$ cat config.mk
export PLATFORM = asap7
export DESIGN_NAME = ddr_line_fetcher
export DESIGN_NICKNAME = d
export VERILOG_FILES = /design/src/rtl/ddr_line_fetcher_pkg.sv /design/src/rtl/ddr_line_fetcher_sync_fifo.sv /design/src/rtl/ddr_line_fetcher.sv
export SDC_FILE = /design/constraint.sdc
export NUM_CORES = 2
export LEC_CHECK = 0
export ABC_AREA = 1
export BUFFER_PORTS_ARGS = -buffer_cell BUFx2_ASAP7_75t_R
export CELL_PAD_IN_SITES_DETAIL_PLACEMENT = 1
export CELL_PAD_IN_SITES_GLOBAL_PLACEMENT = 1
export CORE_AREA = 1 1 52 52.2
export CORNER = TC
export DETAILED_ROUTE_END_ITERATION = 8
export DIE_AREA = 0 0 53 53.2
export PLACE_DENSITY_LB_ADDON = 0.15
export SLEW_MARGIN = 10
export SYNTH_ARGS = -nofsm -noshare
export SYNTH_HDL_FRONTEND = slang
export SYNTH_SLANG_ARGS = --single-unit
$ cat constraint.sdc
# times in ps, capacitances in fF
create_clock -name clk133_p -period 849 [get_ports clk133_p]
set_input_delay 127.35 -clock clk133_p [delete_from_list [all_inputs] [get_ports clk133_p]]
set_output_delay 127.35 -clock clk133_p [all_outputs]
set_load 1 [all_outputs]
$ cat src/rtl/ddr_line_fetcher_pkg.sv
// Shared definitions for the scanline fetcher: FSM encoding and the Ddr read-request
// field layout used to split a beat address into bank/row/col.
package ddr_line_fetcher_pkg;

  typedef enum logic [1:0] {
    ST_IDLE    = 2'd0,
    ST_FETCH   = 2'd1,
    ST_DRAIN   = 2'd2,
    ST_RESTART = 2'd3
  } fetch_state_e;

  localparam int DDR_COL_W  = 8;
  localparam int DDR_BANK_W = 3;
  localparam int DDR_ROW_W  = 13;
  localparam int DDR_ADDR_W = DDR_ROW_W + DDR_BANK_W + DDR_COL_W;

  // Row-bank-col ordering keeps a sequential line within one row for 256 beats.
  typedef struct packed {
    logic [DDR_ROW_W-1:0]  row;
    logic [DDR_BANK_W-1:0] bank;
    logic [DDR_COL_W-1:0]  col;
  } ddr_rd_req_t;

  function automatic ddr_rd_req_t split_beat_addr(input logic [DDR_ADDR_W-1:0] beat_addr);
    return ddr_rd_req_t'(beat_addr);
  endfunction

endpackage

$ cat src/rtl/ddr_line_fetcher_sync_fifo.sv
// Single-clock FIFO with occupancy count and synchronous flush; head is combinational
// from storage and reads as zero while empty.
module ddr_line_fetcher_sync_fifo #(
  parameter int WIDTH = 32,
  parameter int DEPTH = 64,
  localparam int AW = $clog2(DEPTH),
  localparam int CW = AW + 1
) (
  input  logic             clk_i,
  input  logic             rst_ni,
  input  logic             flush_i,
  input  logic             push_i,
  input  logic [WIDTH-1:0] wdata_i,
  input  logic             pop_i,
  output logic [WIDTH-1:0] rdata_o,
  output logic [CW-1:0]    count_o,
  output logic             empty_o
);

  logic [WIDTH-1:0] mem_q [DEPTH];
  logic [AW-1:0]    wr_ptr_q;
  logic [AW-1:0]    rd_ptr_q;
  logic [CW-1:0]    count_q;

  always_ff @(posedge clk_i) begin
    if (!rst_ni || flush_i) begin
      wr_ptr_q <= '0;
      rd_ptr_q <= '0;
      count_q  <= '0;
    end else begin
      if (push_i) wr_ptr_q <= wr_ptr_q + AW'(1);
      if (pop_i)  rd_ptr_q <= rd_ptr_q + AW'(1);
      if (push_i && !pop_i)      count_q <= count_q + CW'(1);
      else if (!push_i && pop_i) count_q <= count_q - CW'(1);
    end
  end

  always_ff @(posedge clk_i) begin
    if (push_i && !flush_i) mem_q[wr_ptr_q] <= wdata_i;
  end

  assign empty_o = (count_q == '0);
  assign count_o = count_q;
  assign rdata_o = empty_o ? '0 : mem_q[rd_ptr_q];

endmodule

$ cat src/rtl/ddr_line_fetcher.sv
// Scanline prefetch: issues one Ddr read per pixel pair on line_start, buffers returns
// under a credit limit and hands them out as 16-bit pixels.
module ddr_line_fetcher
  import ddr_line_fetcher_pkg::*;
#(
  parameter int LINE_PIXELS = 640,
  parameter int FIFO_DEPTH  = 64,
  parameter int ADDR_W      = 24
) (
  input  logic              clk133_p,
  input  logic              rst,
  input  logic              line_start,
  input  logic [ADDR_W-1:0] line_addr,
  output logic              req_valid,
  input  logic              req_ready,
  output logic [ADDR_W-1:0] req_addr,
  input  logic              rd_valid,
  input  logic [31:0]       rd_data,
  input  logic              pix_pop,
  output logic              pix_valid,
  output logic [15:0]       pix_data,
  output logic              busy,
  output logic              underrun
);

  localparam int LINE_BEATS = LINE_PIXELS / 2;
  localparam int BW = $clog2(LINE_BEATS + 1);
  localparam int CW = $clog2(FIFO_DEPTH) + 1;
  localparam int SW = CW + 1;

  fetch_state_e      state_q;
  logic [ADDR_W-1:0] addr_q;
  logic [BW-1:0]     beats_q;
  logic [CW-1:0]     outst_q, outst_d;
  logic              half_q, underrun_q, req_valid_q;

  logic [CW-1:0] fifo_cnt, cnt_d;
  logic [31:0]   head;
  logic          fifo_empty;
  logic          acc, ret, push, pop_ok, deq, flush, stay_fetch, credit_ok;

  always_comb begin
    acc    = req_valid_q && req_ready;
    ret    = rd_valid && (outst_q != '0);
    push   = ret && (state_q != ST_RESTART);
    pop_ok = pix_pop && !fifo_empty;
    deq    = pop_ok && half_q;
    flush  = (state_q == ST_IDLE && line_start) || (state_q == ST_RESTART && outst_q == '0);

    outst_d = outst_q;
    if (acc && !ret)      outst_d = outst_q + CW'(1);
    else if (!acc && ret) outst_d = outst_q - CW'(1);

    cnt_d = fifo_cnt;
    if (push && !deq)      cnt_d = fifo_cnt + CW'(1);
    else if (!push && deq) cnt_d = fifo_cnt - CW'(1);

    // req_valid is registered, so credit is judged on next-cycle occupancy.
    stay_fetch = (state_q == ST_FETCH) && !line_start && !(acc && beats_q == BW'(1));
    credit_ok  = (SW'(cnt_d) + SW'(outst_d)) < SW'(FIFO_DEPTH);
  end

  ddr_line_fetcher_sync_fifo #(.WIDTH(32), .DEPTH(FIFO_DEPTH)) u_fifo (
    .clk_i   (clk133_p),
    .rst_ni  (rst),
    .flush_i (flush),
    .push_i  (push),
    .wdata_i (rd_data),
    .pop_i   (deq),
    .rdata_o (head),
    .count_o (fifo_cnt),
    .empty_o (fifo_empty)
  );

  always_ff @(posedge clk133_p) begin
    if (!rst) begin
      state_q     <= ST_IDLE;
      addr_q      <= '0;
      beats_q     <= '0;
      outst_q     <= '0;
      half_q      <= 1'b0;
      underrun_q  <= 1'b0;
      req_valid_q <= 1'b0;
    end else begin
      req_valid_q <= stay_fetch && credit_ok;
      outst_q     <= outst_d;

      if (flush)       half_q <= 1'b0;
      else if (pop_ok) half_q <= ~half_q;

      if (flush)                       underrun_q <= 1'b0;
      else if (pix_pop && fifo_empty)  underrun_q <= 1'b1;

      case (state_q)
        ST_IDLE: begin
          if (line_start) begin
            addr_q  <= line_addr;
            beats_q <= BW'(LINE_BEATS);
            state_q <= ST_FETCH;
          end
        end
        ST_FETCH: begin
          if (acc) begin
            addr_q  <= addr_q + ADDR_W'(1);
            beats_q <= beats_q - BW'(1);
          end
          if (line_start) begin
            addr_q  <= line_addr;
            state_q <= ST_RESTART;
          end else if (acc && beats_q == BW'(1)) begin
            state_q <= ST_DRAIN;
          end
        end
        ST_DRAIN: begin
          if (line_start) begin
            addr_q  <= line_addr;
            state_q <= ST_RESTART;
          end else if (outst_q == '0) begin
            state_q <= ST_IDLE;
          end
        end
        ST_RESTART: begin
          // Beats still in flight belong to the abandoned line and are dropped.
          if (line_start) addr_q <= line_addr;
          if (outst_q == '0) begin
            beats_q <= BW'(LINE_BEATS);
            state_q <= ST_FETCH;
          end
        end
        default: state_q <= ST_IDLE;
      endcase
    end
  end

  assign req_valid = req_valid_q;
  assign req_addr  = addr_q;
  assign busy      = (state_q != ST_IDLE);
  assign underrun  = underrun_q;
  assign pix_valid = !fifo_empty;
  assign pix_data  = half_q ? head[31:16] : head[15:0];

endmodule

# After elaboration in Yosys (flattened, before gate mapping)

Memories as Yosys holds them, arrays and structs flattened. A register that Yosys moved wholly into a read port is not among the register bits.
Index checks and enable logic that the tools add are counted.

Flip-flop bits (word level): 64
Bits in writable memories: 2048
Bits of input ports: 62
Memories kept: 1

$add $sub $neg: 9
Magnitude comparators: 1
Equality and inequality tests: 12
Muxes and demuxes: 25
Bitwise gates (word level): 2
Reductions and logical operators: 39

Memory list:

| name         | depth | width | rd ports | clocked after Yosys merged registers in | write ports | line                             | text |
|---|---|---|---|---|---|---|---|
| u_fifo.mem_q | 64    | 32    | 1        | 1                                       | 1           | ddr_line_fetcher_sync_fifo.sv:20 | `logic [WIDTH-1:0] mem_q [DEPTH];` |

Operators by type and width:

| cell                                                       | count |
|---|---|
| two-way mux 24 bit                                         | 3 |
| case mux 24 bit (2 select lines)                           | 1 |
| two-way mux 32 bit                                         | 1 |
| two-way mux 7 bit                                          | 4 |
| two-way mux 9 bit                                          | 3 |
| case mux 9 bit (3 select lines)                            | 1 |
| adder 24 x 1 -> 24 bit, second input constant              | 1 |
| logical AND 1 bit                                          | 17 |
| two-way mux 16 bit                                         | 1 |
| adder 7 x 1 -> 7 bit, second input constant                | 2 |
| logical NOT 7 bit                                          | 2 |
| subtractor 7 x 1 -> 7 bit, second input constant           | 2 |
| adder 6 x 1 -> 6 bit, second input constant                | 2 |
| two-way mux 2 bit                                          | 6 |
| two-way mux 6 bit                                          | 2 |
| equality test 9 x 1 -> 1 bit, second input constant        | 1 |
| logical NOT 1 bit                                          | 9 |
| subtractor 9 x 1 -> 9 bit, second input constant           | 1 |
| adder 7 x 7 -> 8 bit                                       | 1 |
| less-than comparator 8 x 7 -> 1 bit, second input constant | 1 |
| case mux 2 bit (4 select lines)                            | 1 |
| AND reduction 4 bit                                        | 2 |
| nonzero test 7 bit                                         | 1 |
| != test 2 bit, second input constant                       | 3 |
| 14 further kinds                                           | 20 |

# Depth between registers and ports, before layout

Depth in word-level cells: 10
Depth in mapped cells: 14

# Hierarchy

Synthesis repeated with hierarchy kept, for this count alone.

Cells, all modules: 12183
Area, all modules: 1542.360 um^2

Modules (own cells, without submodules):

| module                     | times used | cells an instance | area an instance (um^2) | seq. area each (um^2) |
|---|---|---|---|---|
| ddr_line_fetcher_sync_fifo | 1          | 11712             | 1489.303                | 604.487 |
| ddr_line_fetcher           | 1          | 471               | 53.057                  | 13.122 |

# Worst setup path before layout

No wires, ideal clock.

Kind: flip-flop to output port
Start: register (tool-made name)
End: output pix_data[15]
Data arrival time: 328.9 ps
Data required time: 721.6 ps
Setup slack: 392.8 ps
Stages on the path, launching flop included: 14
Path buffers: 4
Path through: DFFHQNx1 -> BUFx2 -> INVx2 -> BUFx2 -> BUFx2 -> BUFx2 -> AOI21x1 -> AO32x1 -> OAI21x1 -> NOR2x1 -> OAI21x1 -> AOI21x1 -> OAI21x1 -> AOI21x1

RTL lines:

| what          | line                   | text |
|---|---|---|
| end, declared | ddr_line_fetcher.sv:21 | `output logic [15:0] pix_data,` |

==> impl_metrics.xml <==
<?xml version="1.0" encoding="UTF-8"?>
<metrics>
  <group name="drt">
    <metric name="detailedRoute.firstPassIterationCount" unit="">6</metric>
    <metric name="detail_route.wl_per_cell" unit="um">3.40</metric>
    <metric name="route.vias.total" unit="">99600</metric>
    <metric name="post_drt_via_cell_ratio" unit="">8.94</metric>
    <metric name="wl" unit="um">37900</metric>
    <metric name="drcViolationCount" unit="">0</metric>
    <metric name="antenna_violating_nets_left" unit="">0</metric>
    <metric name="first_iter_violations" unit="">2250</metric>
  </group>
  <group name="floorplan">
    <metric name="die_area" unit="sq mm">0.00282</metric>
    <metric name="initial_utilization" unit="">0.547</metric>
    <metric name="dieWidth" unit="um">53</metric>
    <metric name="die_height" unit="um">53.2</metric>
    <metric name="floorplan.core_area" unit="sq mm">0.00260</metric>
    <metric name="ios" unit="">106</metric>
    <metric name="fp-row-count" unit="">189</metric>
  </group>
  <group name="placement">
    <metric name="gp_routability_congestion" unit="">0.578</metric>
    <metric name="numPortBuffers" unit="">105</metric>
    <metric name="placedCellCount" unit="">10900</metric>
    <metric name="dpl_cell_area" unit="sq mm">0.00139</metric>
    <metric name="sum_of_net_half_perimeters_after_detailed_placement" unit="um">22500</metric>
  </group>
  <group name="timing">
    <metric name="timing.clock.skew" unit="ps">17.1</metric>
    <metric name="clock.fmax" unit="MHz">1200</metric>
    <metric name="timing.final.hold_violations" unit="">0</metric>
    <metric name="worst_slew_pin_slew" unit="ps">436</metric>
    <metric name="fin_setup_tns" unit="ps">0</metric>
    <metric name="timing.final.setup_violations" unit="">0</metric>
    <metric name="maxSlewHeadroom" unit="">-0.364</metric>
    <metric name="timing.final.crit_share" unit="">0.983</metric>
    <metric name="maxSlewViolCount" unit="">106</metric>
    <metric name="period_minus_slack" unit="ps">834</metric>
    <metric name="grt_setup_unrepaired" unit="">no</metric>
  </group>
  <group name="global_route">
    <metric name="track_usage" unit="">0.156</metric>
    <metric name="grt_pass1_wl" unit="um">55000</metric>
    <metric name="largest_net_degree_at_the_start_of_global_routing" unit="">129</metric>
    <metric name="sum_of_overflow_across_all_layers_after_global_routing" unit="">0</metric>
    <metric name="vias_in_the_first_global_route" unit="">91100</metric>
  </group>
  <group name="logic_synthesis">
    <metric name="synth_async_sr_flop_share" unit="">0</metric>
    <metric name="library_cells_used_by_synthesis" unit="">35</metric>
    <metric name="post_synth_main_area_contributors" unit="">DFFHQNx1_ASAP7_75t_R 43%, AO21x1_ASAP7_75t_R 23%, NOR2x1_ASAP7_75t_R 7.6%</metric>
    <metric name="syn_avg_cell_area" unit="sq um">0.128</metric>
    <metric name="dominantRegCellSynth" unit="">DFFHQNx1_ASAP7_75t_R</metric>
    <metric name="synth_area" unit="sq mm">0.00142</metric>
    <metric name="yosys.area.top_type_share" unit="">0.435</metric>
    <metric name="yosys_warnings" unit="">1</metric>
    <metric name="synth_area_leader_cell" unit="">DFFHQNx1_ASAP7_75t_R</metric>
    <metric name="synth.net_count" unit="">11200</metric>
    <metric name="synth_seq_area_share" unit="">0.435</metric>
    <metric name="syn_inst" unit="">11100</metric>
    <metric name="ys_seq_elements" unit="">2118</metric>
  </group>
  <group name="power_and_ir_drop">
    <metric name="p_sw_frac" unit="">0.258</metric>
    <metric name="internal_power" unit="uW">5340</metric>
    <metric name="combPwrFrac" unit="">0.157</metric>
    <metric name="power.clock.fraction" unit="">0.388</metric>
    <metric name="seq_power_share" unit="">0.455</metric>
    <metric name="p_sw" unit="uW">1850</metric>
    <metric name="p_leak" unit="uW">1.54</metric>
    <metric name="power.total" unit="uW">7190</metric>
    <metric name="pwr_density_cell" unit="mW/mm^2">4950</metric>
    <metric name="worst_ir_drop_vdd" unit="uV">3200</metric>
  </group>
  <group name="cts">
    <metric name="clockBufferDepth" unit="">3</metric>
    <metric name="cts.reportedPaths.clkPinSlew" unit="ps">18</metric>
    <metric name="postCtsResizedCells" unit="">0</metric>
    <metric name="tritoncts" unit="">built</metric>
    <metric name="clkSinkCount" unit="">2118</metric>
    <metric name="root_buffer_cell" unit="">BUFx16f_ASAP7_75t_R</metric>
    <metric name="clock_latency" unit="ps">112</metric>
    <metric name="tritoncts.num_buffers" unit="">115</metric>
    <metric name="cts_htree_levels" unit="">3</metric>
    <metric name="cts_setup_buffers" unit="">0</metric>
    <metric name="cts_hold_buffers" unit="">0</metric>
  </group>
  <group name="cells_and_area">
    <metric name="layout.nets" unit="">10500</metric>
    <metric name="multi_input_area" unit="sq um">708</metric>
    <metric name="final_cell_mix" unit="">3,654 x AO21x1_ASAP7_75t_R, 2,112 x DFFHQNx1_ASAP7_75t_R, 1,238 x NOR2x1_ASAP7_75t_R</metric>
    <metric name="ff_latch_area" unit="sq um">618</metric>
    <metric name="filler_cell_count" unit="">17400</metric>
    <metric name="final_common_cell" unit="">AO21x1_ASAP7_75t_R</metric>
    <metric name="fin_area" unit="sq mm">0.00145</metric>
    <metric name="instances_no_fill" unit="">11100</metric>
    <metric name="layout-area-overhead-vs-synth" unit="%">2.28</metric>
    <metric name="number_of_diodes_added_for_antenna_fixing" unit="">0</metric>
    <metric name="drive_above_1_share" unit="">0.166</metric>
  </group>
  <group name="setup_path">
    <metric name="end_kind" unit="">output port</metric>
    <metric name="cp.required" unit="ps">722</metric>
    <metric name="crit_fanout" unit="">74</metric>
    <metric name="crit_arrival" unit="ps">707</metric>
    <metric name="launching_element_type_of_the_critical_path" unit="">register</metric>
    <metric name="crit_type" unit="">reg2out</metric>
  </group>
  <group name="outcome">
    <metric name="failed_checks" unit="">slew limit</metric>
    <metric name="outcome" unit="">complete, but fails checks</metric>
  </group>
  <group name="worst_hold_path">
    <metric name="worstHoldPathType" unit="">in2reg</metric>
  </group>
  <group name="run">
    <metric name="max_cap_violations" unit="">0</metric>
  </group>
</metrics>
==> cells by family (layout without fill, tap and decap cells) <==
logic type | after synthesis | count (layout) | share of synthesized area
xor+xnor | 25 | 25 | 0.00282
simple gates | 2660 | 2660 | 0.168
compound gates | 5025 | 5025 | 0.327
flops | 2118 | 2118 | 0.435
buf+inv | 1275 | 740 | 0.0672
==> worst max-delay path, cell delays in order (launching register included) <==
cell and delay (ps):
DFFHQNx3_ASAP7_75t_R 123, INVx8_ASAP7_75t_R 64, BUFx10_ASAP7_75t_R 66, OA21x2_ASAP7_75t_R 41
AO32x1_ASAP7_75t_R 27, NAND2x1_ASAP7_75t_R 11, NAND3x1_ASAP7_75t_R 25, AOI21x1_ASAP7_75t_R 36
AOI21x1_ASAP7_75t_R 23, OAI21x1_ASAP7_75t_R 19, AOI21x1_ASAP7_75t_R 35, BUFx2_ASAP7_75t_R 37
==> cells in the mapped netlist (2+ instances only) <==
master and count:
AND4x1_ASAP7_75t_R 5, BUFx3_ASAP7_75t_R 119, AND2x4_ASAP7_75t_R 2, NOR2x2_ASAP7_75t_R 34, AND2x2_ASAP7_75t_R 33, OR3x1_ASAP7_75t_R 27, AOI211x1_ASAP7_75t_R 2, AO32x1_ASAP7_75t_R 55
AOI21x1_ASAP7_75t_R 176, NOR3x1_ASAP7_75t_R 6, INVx2_ASAP7_75t_R 4, NAND2x2_ASAP7_75t_R 38, DFFHQNx1_ASAP7_75t_R 2118, INVx1_ASAP7_75t_R 183, AO21x2_ASAP7_75t_R 28, BUFx4_ASAP7_75t_R 2
BUFx4f_ASAP7_75t_R 26, AO21x1_ASAP7_75t_R 3654, OA211x2_ASAP7_75t_R 17, NAND3x1_ASAP7_75t_R 13, OAI21x1_ASAP7_75t_R 79, XOR2x2_ASAP7_75t_R 23, OAI22x1_ASAP7_75t_R 2, BUFx6f_ASAP7_75t_R 55
NOR2x1_ASAP7_75t_R 1238, XNOR2x2_ASAP7_75t_R 2, BUFx12f_ASAP7_75t_R 5, OA21x2_ASAP7_75t_R 1007, AND3x1_ASAP7_75t_R 53, AOI221x1_ASAP7_75t_R 5, BUFx2_ASAP7_75t_R 881, NAND2x1_ASAP7_75t_R 1208
==> stage by stage <==
step                      utilization  setup WS (ps)  hold WS [ps]
after global routing            0.559           5.29          31.2
after CTS                       0.559           40.3          13.8
after global placement          0.533            109          61.3
final                           0.559           14.8          39.5
after detailed placement        0.533            174          61.4
after floorplan                     -            393          58.8
==> path summary, 6_finish.rpt <==
| path | start | endpoint | slack, ps | cells after the start |
|---|---|---|---|---|
| setup / recovery | register | pix_data[3] | 15 | 11 |
| hold / removal | line_addr[18] | req_addr[18] | 39 | 3 |
| setup reg to reg | outst_q[0] | u_fifo.mem_q[27][14] | 247 | 10 |
| hold reg to reg | req_addr[4] | req_addr[4] | 62 | 1 |
==> layout make-up <==
| cell class | instances | area share |
|---|---|---|
| Sequential cell | 2118 | 0.425 |
| Timing Repair Buffer | 336 | 0.0242 |
| Multi-Input combinational cell | 7710 | 0.487 |
| Clock buffer | 192 | 0.0447 |
| Inverter | 187 | 0.00585 |
| Tap cell | 569 | 0.0114 |
| Clock inverter | 25 | 0.00175 |
==> sequential cells by signal, summed over array words and instances (netlist names), named ones only <==
register         flops
half_q               1
u_fifo.wr_ptr_q      6
beats_q              9
req_valid            1
outst_q              7
underrun             1
u_fifo.mem_q      2048
u_fifo.rd_ptr_q      6
req_addr            24
u_fifo.count_o       7
state_q              2
==> power groups by stage <==
stage               Combinational (uW)  Clock [uW]  Sequential [uW]
floorplan                          920           0             3360
global placement                  1110           0             3370
detailed placement                1120           0             3370
CTS                               1130        2790             3280
global route                      1180        2870             3280
finish                            1130        2790             3270
==> layer usage <==
metal	wire (um)	vias up	GRT usage
M7	0	-	0
M6	1	0	0
M5	589	6	0.0184
M4	4270	388	0.0348
M3	18700	5759	0.328
M2	14400	57300	0.377
M1	-	36100	-
(Power assumes the default switching activity.)
